Note: the PDK is modified. The flow below ran on IHP SG13G2 with a modified .lib file, in which the cells' delays, pin capacitances and power were randomly rescaled. The results are therefore not those of the original IHP SG13G2. The other PDK files (.lef, .gds, wire RC) are unchanged.

<file path="config.mk">
export PLATFORM = ihp-sg13g2
export DESIGN_NAME = fifo_dram_ctrl
export DESIGN_NICKNAME = d
export VERILOG_FILES = /design/src/rtl/fifo_pkg.sv /design/src/rtl/fifo_dram_ctrl.sv
export SDC_FILE = /design/constraint.sdc
export NUM_CORES = 1
export LEC_CHECK = 0
export BUFFER_PORTS_ARGS = -buffer_cell sg13g2_buf_2
export CORE_ASPECT_RATIO = 1.75
export CORE_MARGIN = 17
export CORE_UTILIZATION = 46
export DETAILED_ROUTE_END_ITERATION = 8
export HOLD_SLACK_MARGIN = 0.05
export LIB_FILES = /design/modified/sg13g2_stdcell_typ_1p20V_25C.lib
export PLACE_DENSITY = 0.82
export SLEW_MARGIN = 10
export SYNTH_ARGS = -nofsm -noshare
export SYNTH_HDL_FRONTEND = slang
export SYNTH_SLANG_ARGS = --single-unit
</file>
<file path="constraint.sdc">
create_clock -name clk -period 1.43 [get_ports clk]
set_clock_uncertainty 0.2 [all_clocks]
set_input_delay 0.0715 -clock clk [delete_from_list [all_inputs] [get_ports clk]]
set_output_delay 0.0715 -clock clk [all_outputs]
set_load 0.005 [all_outputs]
</file>
<file path="src/rtl/fifo_pkg.sv">
// fifo_pkg: shared depth limits and pointer-width helper for the DRAM-backed FIFO.
// Contents:
//   fifo_depth_min / fifo_depth_max - legal range for the fifo_depth parameter
//   clogb2(value)                   - ceil(log2(value)), used to size pointers and counts
package fifo_pkg;

    localparam int fifo_depth_min = 4;
    localparam int fifo_depth_max = 1024;

    function automatic int clogb2(input int value);
        int r;
        r = 0;
        while ((1 << r) < value) r++;
        return r;
    endfunction

endpackage

</file>
<file path="src/rtl/fifo_dram_ctrl.sv">
// fifo_dram_ctrl: first-word-fall-through FIFO controller around an external
// simple dual-port distributed RAM (asynchronous read, no output register).
// Capacity is fifo_depth words in RAM plus one word in the m_data register.
// Ports:
//   clk, rst_n                     - rising-edge clock, asynchronous active-low reset
//   s_data, s_valid, s_ready       - write side handshake
//   m_data, m_valid, m_ready       - read side handshake, m_data registered
//   mem_wen, mem_waddr, mem_din    - RAM write port
//   mem_ren, mem_raddr, mem_dout   - RAM read port (mem_dout combinational from mem_raddr)
//   data_cnt                       - total words held (RAM + output register), only
//                                    present when FIFO_DATA_CNT_EN is defined
module fifo_dram_ctrl
    import fifo_pkg::*;
#(
    parameter int  fifo_depth       = 32,
    parameter int  fifo_data_width  = 24,
    parameter real simulation_delay = 1
) (
    input  logic                             clk,
    input  logic                             rst_n,
    input  logic [fifo_data_width-1:0]       s_data,
    input  logic                             s_valid,
    output logic                             s_ready,
    output logic [fifo_data_width-1:0]       m_data,
    output logic                             m_valid,
    input  logic                             m_ready,
    output logic                             mem_wen,
    output logic [clogb2(fifo_depth)-1:0]    mem_waddr,
    output logic [fifo_data_width-1:0]       mem_din,
    output logic                             mem_ren,
    output logic [clogb2(fifo_depth)-1:0]    mem_raddr,
`ifdef FIFO_DATA_CNT_EN
    output logic [clogb2(fifo_depth):0]      data_cnt,
`endif
    input  logic [fifo_data_width-1:0]       mem_dout
);

    localparam int aw = clogb2(fifo_depth);
    localparam logic [aw:0] depth_cnt = (aw + 1)'(fifo_depth);

    // Reject illegal configurations at elaboration time.
    if (fifo_depth < fifo_depth_min || fifo_depth > fifo_depth_max ||
        (fifo_depth & (fifo_depth - 1)) != 0 || simulation_delay < 0.0) begin : g_bad_cfg
        $error("fifo_dram_ctrl: illegal fifo_depth or simulation_delay");
    end

    logic [aw-1:0] wptr;
    logic [aw-1:0] rptr;
    logic [aw:0]   mem_cnt;
    logic [aw:0]   mem_cnt_nxt;
    logic          wr;
    logic          m_valid_nxt;

    assign s_ready   = mem_cnt != depth_cnt;
    assign wr        = s_valid && s_ready;
    // Refill the output register whenever it is empty or being consumed this cycle.
    assign mem_ren   = (mem_cnt != '0) && (!m_valid || m_ready);
    assign mem_wen   = wr;
    assign mem_waddr = wptr;
    assign mem_din   = s_data;
    assign mem_raddr = rptr;

    always_comb begin
        mem_cnt_nxt = (wr && !mem_ren) ? mem_cnt + 1'b1 :
                      (!wr && mem_ren) ? mem_cnt - 1'b1 : mem_cnt;
        m_valid_nxt = mem_ren ? 1'b1 : m_ready ? 1'b0 : m_valid;
    end

    // Pointers wrap naturally because fifo_depth is a power of two.
    always_ff @(posedge clk or negedge rst_n) begin
        if (!rst_n) begin
            wptr    <= '0;
            rptr    <= '0;
            mem_cnt <= '0;
            m_valid <= 1'b0;
            m_data  <= '0;
        end else begin
            if (wr) wptr <= wptr + 1'b1;
            if (mem_ren) begin
                rptr   <= rptr + 1'b1;
                m_data <= mem_dout;
            end
            m_valid <= m_valid_nxt;
            mem_cnt <= mem_cnt_nxt;
        end
    end

`ifdef FIFO_DATA_CNT_EN
    // Registered from next-state values so it tracks mem_cnt + m_valid exactly.
    always_ff @(posedge clk or negedge rst_n) begin
        if (!rst_n) data_cnt <= '0;
        else        data_cnt <= mem_cnt_nxt + (aw + 1)'(m_valid_nxt);
    end
`endif

endmodule
</file>
<file path="ihp-sg13g2_excerpts/config.mk">
# Some lines of ihp-sg13g2/config.mk
# The design's config.mk overrides what is set with ?=.
export DONT_USE_CELLS += \
sg13g2_lgcp_1 \
sg13g2_sighold \
sg13g2_slgcp_1 \
sg13g2_dfrbp_2
export IO_PLACER_V ?= Metal2
export IO_PLACER_H ?= Metal3
export CORE_MARGIN ?= 17.5
export PLACE_DENSITY ?= 0.65
export MIN_ROUTING_LAYER    ?= Metal2
export MAX_ROUTING_LAYER    ?= Metal5
</file>
<file path="ihp-sg13g2_excerpts/tech.lef">
# Some lines of ihp-sg13g2/lef/sg13g2_tech.lef
LAYER Metal2
  TYPE ROUTING ;
  DIRECTION VERTICAL ;
  PITCH 0.48 ;
  WIDTH 0.20 ;
END Metal2
LAYER Metal3
  TYPE ROUTING ;
  DIRECTION HORIZONTAL ;
  PITCH 0.42 ;
  WIDTH 0.20 ;
END Metal3
LAYER Metal4
  TYPE ROUTING ;
  DIRECTION VERTICAL ;
  PITCH 0.48 ;
  WIDTH 0.20 ;
END Metal4
LAYER Metal5
  TYPE ROUTING ;
  DIRECTION HORIZONTAL ;
  PITCH 0.42 ;
  WIDTH 0.20 ;
END Metal5
# Some lines of ihp-sg13g2/lef/sg13g2_stdcell.lef
SITE CoreSite
  CLASS CORE ;
  SIZE 0.48 BY 3.78 ;
END CoreSite
</file>
<file path="ihp-sg13g2_excerpts/setRC.tcl">
# Some lines of ihp-sg13g2/setRC.tcl
# kohm/um and pF/um, for estimates until the routed wires are extracted.
set_layer_rc -layer Metal2 -resistance 2.53519E-03 -capacitance 1.69121E-04
set_layer_rc -layer Metal3 -resistance 1.54329E-03 -capacitance 1.82832E-04
set_layer_rc -layer Metal4 -resistance 6.31424E-04 -capacitance 1.66454E-04
set_layer_rc -layer Metal5 -resistance 6.84051E-04 -capacitance 8.57431E-05
set_wire_rc -signal -resistance 2.07259E-03 -capacitance 1.73072E-04
set_wire_rc -clock -resistance 2.48603E-03 -capacitance 1.44812E-04
</file>
<file path="ihp-sg13g2_excerpts/modified/cells.lib">
/* Modified .lib (not the original IHP SG13G2 values) */
/* An excerpt, not the whole library; the values are the modified ones that the flow read. It holds,
   for a selection of cell families, the type with the most total area after synthesis of run 1. It
   also covers part of the worst setup path after synthesis of run 1. Delay tables are given for
   some arcs of that path, cut to the rows and columns near its slews and loads. Of an arc's
   conditions, only those that set its delay on the path are kept. Further tables are examples, with
   their first few index points only. Other cells, attributes and tables are omitted. */
/* /design/modified/sg13g2_stdcell_typ_1p20V_25C.lib (modified) */
library (sg13g2_stdcell_typ_1p20V_25C) {
  delay_model : table_lookup;
  capacitive_load_unit (1,pf);
  leakage_power_unit : "1pW";
  time_unit : "1ns";
  voltage_unit : "1V";
  nom_voltage : 1.2;
  power_lut_template (POWER_7x7ds1) {
    variable_1 : input_transition_time;
    variable_2 : total_output_net_capacitance;
  }
  lu_table_template (TIMING_DELAY_7x7ds1) {
    variable_1 : input_net_transition;
    variable_2 : total_output_net_capacitance;
  }
  power_lut_template (passive_POWER_7x1ds1) {
    variable_1 : input_transition_time;
  }
  cell (sg13g2_a21o_1) {
    area : 12.7008;
    cell_leakage_power : 153.547;
    pin (X) {
      direction : "output";
      function : "((A1*A2)+B1)";
      timing () {
        related_pin : "A2";
        timing_sense : positive_unate;
        timing_type : combinational;
        when : "!B1";
        cell_fall (TIMING_DELAY_7x7ds1) {
          index_1 ("0.0186, 0.0966");
          index_2 ("0.001, 0.0234");
          values ( \
            "0.12368, 0.202991", \
            "0.162119, 0.242239" \
          );
        }
      }
    }
    pin (A1) {
      direction : "input";
      capacitance : 0.0026904;
    }
    pin (A2) {
      direction : "input";
      capacitance : 0.00277927;
    }
    pin (B1) {
      direction : "input";
      capacitance : 0.00260531;
    }
  }
  cell (sg13g2_and2_1) {
    area : 9.072;
    cell_leakage_power : 81.1899;
    pin (X) {
      direction : "output";
      function : "(A*B)";
      timing () {
        related_pin : "A";
        timing_sense : positive_unate;
        timing_type : combinational;
        cell_rise (TIMING_DELAY_7x7ds1) {
          index_1 ("0.0186, 0.0966");
          index_2 ("0.001, 0.0234");
          values ( \
            "0.0875127, 0.178308", \
            "0.130003, 0.222083" \
          );
        }
      }
    }
    pin (A) {
      direction : "input";
      capacitance : 0.0022883;
    }
    pin (B) {
      direction : "input";
      capacitance : 0.00228251;
    }
  }
  cell (sg13g2_buf_1) {
    area : 7.2576;
    cell_leakage_power : 113.627;
    pin (X) {
      direction : "output";
      function : "A";
      timing () {
        related_pin : "A";
        timing_sense : positive_unate;
        timing_type : combinational;
        cell_rise (TIMING_DELAY_7x7ds1) {
          index_1 ("0.0186, 0.0966, 0.174");
          index_2 ("0.001, 0.0234");
          values ( \
            "0.053677, 0.12454", \
            "0.0896122, 0.161166", \
            "0.112091, 0.184441" \
          );
        }
      }
    }
    pin (A) {
      direction : "input";
      capacitance : 0.00196915;
    }
  }
  cell (sg13g2_dfrbpq_1) {
    area : 48.9888;
    cell_leakage_power : 321.625;
    pin (Q) {
      direction : "output";
      function : "IQ";
      timing () {
        related_pin : "CLK";
        timing_sense : non_unate;
        timing_type : rising_edge;
        cell_fall (TIMING_DELAY_7x7ds1) {
          index_1 ("0.0186, 0.0966, 0.174");
          index_2 ("0.001, 0.0234");
          values ( \
            "0.140399, 0.190297", \
            "0.174624, 0.224636", \
            "0.197631, 0.247617" \
          );
        }
      }
    }
    pin (CLK) {
      direction : "input";
      capacitance : 0.00216035;
      internal_power () {
        rise_power (passive_POWER_7x1ds1) {
          index_1 ("0.0186, 0.0966, 0.174");
          values ( \
            "0.0212099, 0.0204682, 0.0205188" \
          );
        }
      }
    }
    pin (D) {
      direction : "input";
      capacitance : 0.0011073;
    }
    pin (RESET_B) {
      direction : "input";
      capacitance : 0.00396759;
    }
    ff (IQ,IQN) {
      clear : "RESET_B'";
      clocked_on : "CLK";
      next_state : "D";
    }
  }
  cell (sg13g2_inv_1) {
    area : 5.4432;
    cell_leakage_power : 32.1316;
    pin (Y) {
      direction : "output";
      function : "!(A)";
      timing () {
        related_pin : "A";
        timing_sense : negative_unate;
        timing_type : combinational;
        cell_rise (TIMING_DELAY_7x7ds1) {
          index_1 ("0.0186, 0.0966");
          index_2 ("0.001, 0.0234");
          values ( \
            "0.0242663, 0.100178", \
            "0.0470034, 0.150307" \
          );
        }
      }
    }
    pin (A) {
      direction : "input";
      capacitance : 0.00200722;
    }
  }
  cell (sg13g2_mux2_1) {
    area : 18.144;
    cell_leakage_power : 194.608;
    pin (X) {
      direction : "output";
      function : "(!S*A0)+(S*A1)";
      timing () {
        related_pin : "S";
        timing_sense : negative_unate;
        timing_type : combinational;
        when : "(A0 * !A1)";
        cell_fall (TIMING_DELAY_7x7ds1) {
          index_1 ("0.174, 0.3294, 0.6408");
          index_2 ("0.001, 0.0234");
          values ( \
            "0.208727, 0.279885", \
            "0.241685, 0.312944", \
            "0.28989, 0.361176" \
          );
        }
      }
      internal_power () {
        related_pin : "S";
        rise_power (POWER_7x7ds1) {
          index_1 ("0.0186, 0.0966, 0.174");
          index_2 ("0.001, 0.0234, 0.039");
          values ( \
            "0.0137967, 0.0143752, 0.014417", \
            "0.0136579, 0.014207, 0.0142958", \
            "0.0136104, 0.014052, 0.0141456" \
          );
        }
      }
    }
    pin (A0) {
      direction : "input";
      capacitance : 0.00222444;
    }
    pin (A1) {
      direction : "input";
      capacitance : 0.00230769;
    }
    pin (S) {
      direction : "input";
      capacitance : 0.00404025;
    }
  }
  cell (sg13g2_nand4_1) {
    area : 10.8864;
    cell_leakage_power : 97.0661;
    pin (Y) {
      direction : "output";
      function : "!(A*B*C*D)";
      timing () {
        related_pin : "A";
        timing_sense : negative_unate;
        timing_type : combinational;
        cell_rise (TIMING_DELAY_7x7ds1) {
          index_1 ("0.0186, 0.0966");
          index_2 ("0.001, 0.0234");
          values ( \
            "0.0193506, 0.0644342", \
            "0.037293, 0.0951386" \
          );
        }
      }
    }
    pin (A) {
      direction : "input";
      capacitance : 0.00304329;
    }
    pin (B) {
      direction : "input";
      capacitance : 0.00319096;
    }
    pin (C) {
      direction : "input";
      capacitance : 0.00321081;
    }
    pin (D) {
      direction : "input";
      capacitance : 0.0031793;
    }
  }
  cell (sg13g2_nor2_1) {
    area : 7.2576;
    cell_leakage_power : 48.0956;
    pin (Y) {
      direction : "output";
      function : "!(A+B)";
    }
    pin (A) {
      direction : "input";
      capacitance : 0.00264539;
    }
    pin (B) {
      direction : "input";
      capacitance : 0.00253958;
    }
  }
  cell (sg13g2_nor4_1) {
    area : 10.8864;
    pin (Y) {
      direction : "output";
      function : "!(A+B+C+D)";
      timing () {
        related_pin : "A";
        timing_sense : negative_unate;
        timing_type : combinational;
        cell_rise (TIMING_DELAY_7x7ds1) {
          index_1 ("0.0186, 0.0966");
          index_2 ("0.001, 0.0234");
          values ( \
            "0.114711, 0.378776", \
            "0.139749, 0.404586" \
          );
        }
      }
    }
    pin (A) {
      direction : "input";
      capacitance : 0.00259847;
    }
    pin (B) {
      direction : "input";
      capacitance : 0.00261261;
    }
    pin (C) {
      direction : "input";
      capacitance : 0.00258593;
    }
    pin (D) {
      direction : "input";
      capacitance : 0.00246435;
    }
  }
  cell (sg13g2_o21ai_1) {
    area : 9.072;
    cell_leakage_power : 91.1808;
    pin (Y) {
      direction : "output";
      function : "!((A1+A2)*B1)";
      timing () {
        related_pin : "A1";
        timing_sense : negative_unate;
        timing_type : combinational;
        cell_rise (TIMING_DELAY_7x7ds1) {
          index_1 ("0.0186, 0.0966");
          index_2 ("0.001, 0.0234, 0.039");
          values ( \
            "0.0802098, 0.268352, 0.397181", \
            "0.114418, 0.307238, 0.436406" \
          );
        }
      }
    }
    pin (A1) {
      direction : "input";
      capacitance : 0.00316926;
    }
    pin (A2) {
      direction : "input";
      capacitance : 0.00314016;
    }
    pin (B1) {
      direction : "input";
      capacitance : 0.00301705;
    }
  }
  cell (sg13g2_or2_1) {
    area : 9.072;
    cell_leakage_power : 120.64;
    pin (X) {
      direction : "output";
      function : "(A+B)";
      timing () {
        related_pin : "A";
        timing_sense : positive_unate;
        timing_type : combinational;
        cell_rise (TIMING_DELAY_7x7ds1) {
          index_1 ("0.0186, 0.0966");
          index_2 ("0.001, 0.0234");
          values ( \
            "0.0462207, 0.10032", \
            "0.0766949, 0.131223" \
          );
        }
      }
    }
    pin (A) {
      direction : "input";
      capacitance : 0.00204906;
    }
    pin (B) {
      direction : "input";
      capacitance : 0.00190661;
    }
  }
  cell (sg13g2_xnor2_1) {
    area : 14.5152;
    cell_leakage_power : 214.244;
    pin (Y) {
      direction : "output";
      function : "!(A^B)";
      internal_power () {
        related_pin : "B";
        rise_power (POWER_7x7ds1) {
          index_1 ("0.0186, 0.0966, 0.174");
          index_2 ("0.001, 0.0234");
          values ( \
            "0.0105002, 0.0104565", \
            "0.0100551, 0.0102632", \
            "0.0100624, 0.0102816" \
          );
        }
      }
    }
    pin (A) {
      direction : "input";
      capacitance : 0.00416012;
    }
    pin (B) {
      direction : "input";
      capacitance : 0.00376535;
    }
  }
  cell (sg13g2_xor2_1) {
    area : 14.5152;
    pin (X) {
      direction : "output";
      function : "(A^B)";
      timing () {
        related_pin : "B";
        timing_sense : positive_unate;
        timing_type : combinational;
        when : "!A";
        cell_rise (TIMING_DELAY_7x7ds1) {
          index_1 ("0.0966, 0.174");
          index_2 ("0.001, 0.0234");
          values ( \
            "0.0860026, 0.191837", \
            "0.103249, 0.209145" \
          );
        }
      }
    }
    pin (A) {
      direction : "input";
      capacitance : 0.0042515;
    }
    pin (B) {
      direction : "input";
      capacitance : 0.00380035;
    }
  }
}
</file>
The following results are with the modified .lib, not the original.
# Word level (Yosys, flattened, before mapping)
# Index checks and enable logic that the tools add are counted.
# Widths: inputs -> output; s select.
# word_totals
reg_bits,41
in_bits,52
out_inout_bits,62
elab_cells,25
# classes
n_addsub,4
n_eq_ne,1
n_mux,4
n_reduce_logical,11
# op_table
cell,count
$mux 6,2
$add 5x1->5 const B,2
$add 6x1->6 const B,1
$ne 6x6->1 const B,1
$reduce_bool 6->1,1
$sub 6x1->6 const B,1
$logic_and 1x1->1,4
$reduce_bool 2->1,2
$logic_not 1->1,3
$mux 1,2
$logic_or 1x1->1,1

# Logic depth before layout (Yosys ltp)
# Gate-level depths: netlist of run 1.
# depth
ltp_word,6
mapped_depth,6
ltp_nobuf,5

# Worst setup path before layout of run 1
# OpenSTA, ideal clock, no wires.
# synth_timing
kind,register to register
startpoint,register mem_cnt[3]
endpoint,register mem_cnt[4]
setup_time_ns,0.109
t_arrival_ns,1.001
required_time_ns,1.121
setup_slack_ns,0.119
path_stages_with_launch,6
n_path_buf,0
period_less_slack_ns,1.311
cell_sequence,dfrbpq_1 -> nor4_1 -> mux2_1 -> a21o_1 -> a221oi_1 -> xor2_1
# synth_via
elab_chain_len,5
word_cells_on_any_way,13
cone_classes,2 x add/sub; 1 x eq/ne; 2 x mux; 8 x reduce/logical
# synth_rtl
element,line_no,source
start: declaration,fifo_dram_ctrl.sv:49,logic [aw:0] mem_cnt;
start signal: assignment,fifo_dram_ctrl.sv:84,mem_cnt <= mem_cnt_nxt;
branches (longest 5 deep; another with $sub 6x1->6),n/a,
# Parallel ways; which one is timed is not known. The select of a mux whose other input is x is not followed.
# A chain may end at the register's enable or synchronous reset.

# Worst setup path in the final report of run 1
# layout_timing
startpoint,register mem_cnt[0]
endpoint,output mem_wen
# layout_via
elab_chain_len,2
# layout_rtl
element,line_no,source
$ne 6x6->1,fifo_dram_ctrl.sv:54,assign s_ready = mem_cnt != depth_cnt;
$logic_and 1x1->1,fifo_dram_ctrl.sv:55,assign wr = s_valid && s_ready;
end: declaration,fifo_dram_ctrl.sv:27,"output logic mem_wen,"
# No other way between the ends.

# Use of the excerpt's cells after synthesis of run 1
# synth_cell_usage
cell,count,area_um2
dfrbpq_1,41,2008.5
mux2_1,26,471.7
xnor2_1,13,188.7
buf_1,25,181.4
nand4_1,5,54.4
xor2_1,3,43.5
a21o_1,3,38.1
and2_1,3,27.2
inv_1,5,27.2
nor2_1,3,21.8
nor4_1,1,10.9
o21ai_1,1,9.1
or2_1,1,9.1
other types (14),25,270.3
total,155,3362.0

# Worst setup path after synthesis of run 1, arc by arc
# OpenSTA, ideal clock, no wires.
# synth_path_start
kind,register to register
launch_clock_arrival_ns,0.0000
# synth_arcs
cell,arc,edges,input_transition_ns,fanout,load_cap_pF,arc_delay_ns,t_out_ns
dfrbpq_1,CLK -> Q,rise -> fall,0.0000,7,0.0205,0.1757,0.1757
nor4_1,A -> Y,fall -> rise,0.0641,2,0.0071,0.2019,0.3776
mux2_1,S -> X,rise -> fall,0.1802,1,0.0027,0.2156,0.5932
a21o_1,A2 -> X,fall -> fall,0.0386,1,0.0029,0.1404,0.7335
a221oi_1,B2 -> Y,fall -> rise,0.0339,1,0.0039,0.1704,0.9039
xor2_1,B -> X,rise -> rise,0.1455,1,0.0011,0.0974,1.0013
# synth_capture
t_arrival_ns,1.0013
required_time_ns,1.1206
setup_slack_ns,0.1193

The following results are with the modified .lib, not the original.
==> results of run 1 <==
-- layer usage --
layer,vias to the layer above,global-route usage
Metal1,785,-
Metal5,-,0
Metal2,721,0.227
Metal3,51,0.103
Metal4,0,0.00164
-- repair_timing --
item,4_1_cts,5_1_grt
setup endpoints to repair,1,4
hold buffers,51,0
resized for setup,2,4
pin swaps,1,3
hold endpoints to repair,78,0
setup buffers,2,3
-- logic make-up (layout without fill, tap and decap cells) --
kind of cell / Yosys count / in the layout
XOR/XNOR: 16 / 16
flip-flops: 41 / 41
AND/OR/NAND/NOR: 27 / 27
buffers and inverters: 33 / 158
AO/OA/AOI/OAI: 12 / 12
multiplexers: 26 / 26
-- power breakdown --
group	switching (mW)	internal [mW]
Combinational	0.328	0.718
Sequential	0.183	3.82
Clock	0.233	0.449
-- final cells by class --
type                            count  share of cell area
Sequential cell                    41               0.406
Clock buffer                       16              0.0393
Timing Repair Buffer              137               0.322
Multi-Input combinational cell     81               0.227
Inverter                            5             0.00550
-- sequential cells by signal, summed over array words and instances (netlist names) --
| name | cells |
|---|---|
| m_data | 24 |
| mem_cnt | 6 |
| mem_raddr | 5 |
| mem_waddr | 5 |
| m_valid | 1 |
-- final timing paths --
kind	startpoint	end	depth (start not counted)
setup / recovery	mem_cnt[0]	mem_wen	5
hold / removal	mem_raddr[4]	mem_raddr[4]	1
setup reg to reg	mem_cnt[3]	mem_cnt[4]	5
hold reg to reg	mem_raddr[4]	mem_raddr[4]	1
max in group asynchronous	rst_n	m_data[12]	4
min in group asynchronous	rst_n	mem_cnt[1]	2
-- metrics by stage --
stage / cells / util / TNS (ns)
2_1_floorplan: 155 / - / 0
3_3_place_gp: 208 / 0.545 / 0
3_5_place_dp: 208 / 0.545 / 0
4_1_cts: 277 / 0.695 / 0
5_1_grt: 280 / 0.701 / -0.257
6_report: 280 / 0.701 / 0
-- layout by cell type, fill, tap and decap left out, drive strengths merged --
master and n:
a21o 3, xnor2 13, nor2b 1, nor3 2, nor2 3, inv 5
nand3 4, o21ai 1, and2 3, a21oi 5, xor2 3, dlygate4sd3 51
buf 102, a22oi 2, nand2 3, and3 2, nor4 1, or2 1
mux2 26, nand2b 2, a221oi 1, dfrbpq 41, nand4 5
==> run_results.csv, run 1 <==
group,metric,value,unit
timing,period_minus_slack,1.41,ns
clock_tree,clockBufferDepth,2,
floorplan,ios,114,
final_layout,syn2layout_area_growth,47.1,%
synth,synth_top_cell_area_share,0.597,
timing,finalHoldViolCount,0,
run_status,outcome,"finished, final reports clean",
clock_tree,path_clk_slew,0.05,ns
placement,postPlaceCellArea,3840,µm²
placement,gp_congestion,0.483,
timing,setup_violations,0,
setup_path,critPathSlowestCell,"dfrbpq_1",
timing,relSlewSlack,0.923,
timing,rsz0062_at_grt,"true",
synth,synth.most_common_cell,"dfrbpq_1",
setup_path,cpMostUsedCell,"buf_2",
global_routing,grt_first_pass_wirelength,12100,µm
clock_tree,cts_sinks,41,
synth,ys_ff_latch,41,
power_and_ir_drop,ir_worst_vdd,6.98,mV
setup_path,r2r_slack,0.05,ns
synth,synthesis.area,3360,µm²
synth,yosysSeqAreaShare,0.597,
setup_path,end_kind,"output port",
timing,worst_pin_slew,0.192,ns
placement,portBuffers,65,
floorplan,die_y,147,µm
floorplan,dieArea,14500,µm²
synth,synth_area_per_cell,21.7,µm²
synth,yosysWarningCount,1,
timing,fin_ws,0.0150,ns
floorplan,core_area,7050,µm²
final_layout,drive_gt1_frac,0.325,
synth,synth.distinct_cells,27,
synth,synth.area.top_cells,"dfrbpq_1 60%, mux2_1 14%, xnor2_1 5.6%",
synth,synth_compound_area_frac,0.0399,
placement,dpl.hpwl,5010,µm
clock_tree,h-tree-depth,3,
final_layout,seq_area,2010,µm²
clock_tree,cts_root_buf,"buf_4",
global_routing,grt_pass1_vias,1637,
routing,routed.top_layer,"Metal4",
hold_path,hold_class,"reg -> reg",
routing,ant_nets,0,
floorplan,num_rows,29,
floorplan,initial_core_util,0.477,
setup_path,crit_arrival,1.14,ns
final_layout,nNetsFinal,327,
timing,whs,0.0522,ns
synth,netlist_instances,155,
routing,wl_per_cell,30.0,µm
setup_path,required,1.16,ns
routing,wirelength,8400,µm
setup_path,worst_path_dominant_cell_family,"simple AND/OR/NAND/NOR gates",
global_routing,grt_usage,0.0797,
placement,pre_cts_slack,0.0434,ns
synth,synth_nets,207,
setup_path,crit_path_max_incr_delay,0.20,ns
synth,synth_xor_area_frac,0.0691,
synth,synth_commonest_cells,"41 x dfrbpq_1, 26 x mux2_1, 25 x buf_1, 13 x xnor2_1",
synth,yosys.area.top_type,"dfrbpq_1",
power_and_ir_drop,p_leak,166,nW
power_and_ir_drop,finalPower,5.73,mW
synth,synth_comb_area_leader,"multiplexers",
final_layout,antennaDiodeCount,0,
synth,yosys.area_share.simple,0.0772,
timing,post-route-period-util,0.989,
power_and_ir_drop,p_per_area,1160,nW/µm²
global_routing,grt_max_degree,9,
clock_tree,insertion_delay,0.23,ns
global_routing,overflow,0,
routing,drc,0,
setup_path,crit_fanout,6,
floorplan,taps,0,
setup_path,critPathLaunchType,"flip-flop",
setup_path,crit_chain,"nor3_2, buf_2, nand3_1, and2_2, buf_2",
routing,first_pass_iters,4,
routing,wl_metal2,5180,µm
routing,vias,1557,
run,drv_cap,0,
timing,drv_fanout,0,
timing,clock.fmax,707,MHz
final_layout,postLayoutCellArea,4940,µm²
setup_path,crit_type,"reg -> out",
timing,report.final.slew_viol_count,0,
routing,drtIter0Drc,90,
routing,post_drt_via_cell_ratio,5.56,
routing,dr_wl_metal3,3030,µm
clock_tree,cts_tree,"built",
routing,dr_wl_metal4,190,µm
floorplan,dieWidth,98.6,µm
synth,synth_ff_type,"dfrbpq_1",
final_layout,fill_cells,299,
clock_tree,cts_buffers,9,
setup_path,path_buf_inv,2,
synth,synth_mux_area_frac,0.140,
global_routing,antenna_found_initial,0,
final_layout,multiInputGateArea,1120,µm²
Power figures use the tool's default switching activity.
==> inputs of run 2 (changes only) <==
--- a/config.mk
+++ b/config.mk
@@ -6,13 +6,15 @@
 export NUM_CORES = 1
 export LEC_CHECK = 0
 export BUFFER_PORTS_ARGS = -buffer_cell sg13g2_buf_2
+export CELL_PAD_IN_SITES_DETAIL_PLACEMENT = 1
+export CELL_PAD_IN_SITES_GLOBAL_PLACEMENT = 1
 export CORE_ASPECT_RATIO = 1.75
 export CORE_MARGIN = 17
-export CORE_UTILIZATION = 46
+export CORE_UTILIZATION = 35
 export DETAILED_ROUTE_END_ITERATION = 8
 export HOLD_SLACK_MARGIN = 0.05
 export LIB_FILES = /design/modified/sg13g2_stdcell_typ_1p20V_25C.lib
-export PLACE_DENSITY = 0.82
+export PLACE_DENSITY_LB_ADDON = 0.1
 export SLEW_MARGIN = 10
 export SYNTH_ARGS = -nofsm -noshare
 export SYNTH_HDL_FRONTEND = slang
The following results are with the modified .lib, not the original.
==> run 2 against run 1 <==
Net effect:
- first-iteration DRC count down 10%
- fmax grew 6.1%
- routed wire length grew 12%
- critical path depth up 2
- setup slack improved by 0.082 ns
- clock-buffer cell count is the same
- utilization shrank 16 points
- clock power is essentially flat
- register-to-register slack better by 0.05 ns
- flip-flop and latch count is the same
- total power rose by 0.72%
==> run_results.csv, run 2 (same netlist as run 1, synthesis figures left out) <==
group,metric,value,unit
hold_path,worstHoldStart,"mem_waddr[4]",
power_and_ir_drop,p_switching,0.749,mW
global_routing,grt_first_pass_wirelength,13400,µm
run_status,outcome,"finished, final reports clean",
timing,worst_pin_slew,0.206,ns
global_routing,grt_max_degree,9,
routing,wl_metal2,6320,µm
global_routing,antenna_found_initial,0,
routing,dr_wl_metal3,2970,µm
routing,wirelength,9410,µm
routing,drc,0,
final_layout,nNetsFinal,329,
power_and_ir_drop,p_sw_frac,0.130,
routing,ant_nets,0,
final_layout,final_cell_mix,"76 x buf_2, 52 x dlygate4sd3_1, 39 x dfrbpq_1",
final_layout,largest-register,"m_data",
setup_path,required,1.36,ns
timing,fin_ws,0.0968,ns
power_and_ir_drop,clkPwrFrac,0.119,
clock_tree,h-tree-depth,3,
clock_tree,cts_sinks,41,
floorplan,core_area,9160,µm²
routing,vias,1556,
routing,post_drt_via_cell_ratio,5.52,
floorplan,ios,114,
clock_tree,cts_root_buf,"buf_4",
placement,placed_cells,206,
timing,finalHoldViolCount,0,
power_and_ir_drop,power.internal,5.03,mW
timing,post-route-period-util,0.932,
clock_tree,clockBufferDepth,2,
hold_path,min_path_cells,1,
power_and_ir_drop,ir_worst_vdd,6.60,mV
power_and_ir_drop,finalPower,5.78,mW
routing,first_pass_iters,4,
final_layout,final_common_cell,"buf_2",
timing,relSlewSlack,0.918,
clock_tree,cts_buffers,9,
hold_path,hold_class,"reg -> reg",
final_layout,top_regs,"m_data x24, mem_cnt x6",
routing,dr_wl_metal4,126,µm
timing,period_minus_slack,1.33,ns
placement,gp_congestion,0.550,
placement,portBuffers,65,
hold_path,whs_endpoint,"mem_waddr[4]",
global_routing,overflow,0,
power_and_ir_drop,p_per_area,1160,nW/µm²
placement,pre_cts_slack,0.0273,ns
floorplan,num_rows,33,
final_layout,antennaDiodeCount,0,
global_routing,grt_usage,0.0726,
setup_path,crit_arrival,1.26,ns
setup_path,r2r_slack,0.1,ns
setup_path,crit-reg2reg-capture,"mem_cnt[2]",
floorplan,dieArea,17700,µm²
routing,drtIter0Drc,81,
final_layout,syn2layout_area_growth,48.1,%
floorplan,dieWidth,108,µm
floorplan,taps,0,
clock_tree,path_clk_slew,0.04,ns
floorplan,die_y,164,µm
timing,clock.fmax,750,MHz
clock_tree,insertion_delay,0.24,ns
power_and_ir_drop,p_leak,260,nW
power_and_ir_drop,power_frac_comb,0.184,
global_routing,grt_pass1_vias,1654,
setup_path,crit_fanout,5,
power_and_ir_drop,pwr-share-seq,0.697,
final_layout,instances_no_fill,282,
timing,report.final.slew_viol_count,0,
run,drv_cap,0,
setup_path,crit_type,"reg -> reg",
clock_tree,cts_tree,"built",
routing,routed.top_layer,"Metal4",
final_layout,drive_gt1_frac,0.333,
setup_path,critPathLaunchType,"flip-flop",
setup_path,ff2ff_path_depth,7,
placement,dpl.hpwl,5790,µm
final_layout,largest_reg_flops,24,
floorplan,initial_core_util,0.367,
timing,drv_fanout,0,
setup_path,end_kind,"flip-flop",
timing,setup_violations,0,
routing,wl_per_cell,33.4,µm
setup_path,r2r-start,"mem_cnt[2]",
run 2: how the worst max path moves through the flow:
stage                from          to  slack [ns]
5_1_grt        mem_cnt[3]  mem_cnt[4]      -0.009
4_1_cts        mem_cnt[1]     mem_wen       -0.02
3_3_place_gp   mem_cnt[3]  mem_cnt[4]        0.06
3_5_place_dp   mem_cnt[3]  mem_cnt[4]        0.03
2_1_floorplan  mem_cnt[3]  mem_cnt[4]        0.12
6_report       mem_cnt[2]  mem_cnt[2]         0.1
run 2: repair_timing:
item,in CTS,in global routing
pin swaps,2,2
endpoints found under the hold margin,66,0
hold buffers,52,0
endpoints found under the setup margin,2,3
gates resized for setup,5,4
cloned,0,0
setup buffers,0,8
run 2: routing by layer:
| metal | global-route usage | vias up |
|---|---|---|
| Metal1 | - | 788 |
| Metal2 | 0.227 | 748 |
| Metal3 | 0.0837 | 20 |
| Metal4 | 0.00336 | 0 |
| Metal5 | 0 | - |
run 2: metrics by stage:
stage	area (µm²)	util	hold slack [ns]	TNS, ns
3_5_place_dp	3830	0.418	-0.0570	0
5_1_grt	4980	0.544	0.0784	-0.00911
3_3_place_gp	3830	0.418	-0.0570	0
6_report	4980	0.544	0.0520	0
4_1_cts	4890	0.534	0.0548	-0.0205
2_1_floorplan	3360	-	-0.0402	0
run 2: power by group through the flow:
stage / logic, mW / clock network [mW] / registers (mW)
final: 1.07 / 0.685 / 4.03
after floorplan: 0.497 / 0 / 4.00
after detailed placement: 0.870 / 0 / 4.04
after global placement: 0.847 / 0 / 4.02
after CTS: 1.03 / 0.701 / 4.02
after global routing: 1.15 / 0.761 / 4.05
run 2: area by class of cell:
type                            instances  area, µm²
Inverter                                5       27.2
Timing Repair Buffer                  139       1630
Multi-Input combinational cell         81       1120
Clock buffer                           16        194
Sequential cell                        41       2010
Fill cell                             580       4180
run 2: worst max-delay path, stage by stage (launching register included):
cell and delay (ns):
dfrbpq_1 0.20, nor3_2 0.10, buf_2 0.13, buf_1 0.08, a21o_1 0.13, and2_1 0.17, a22oi_1 0.12, xnor2_1 0.09
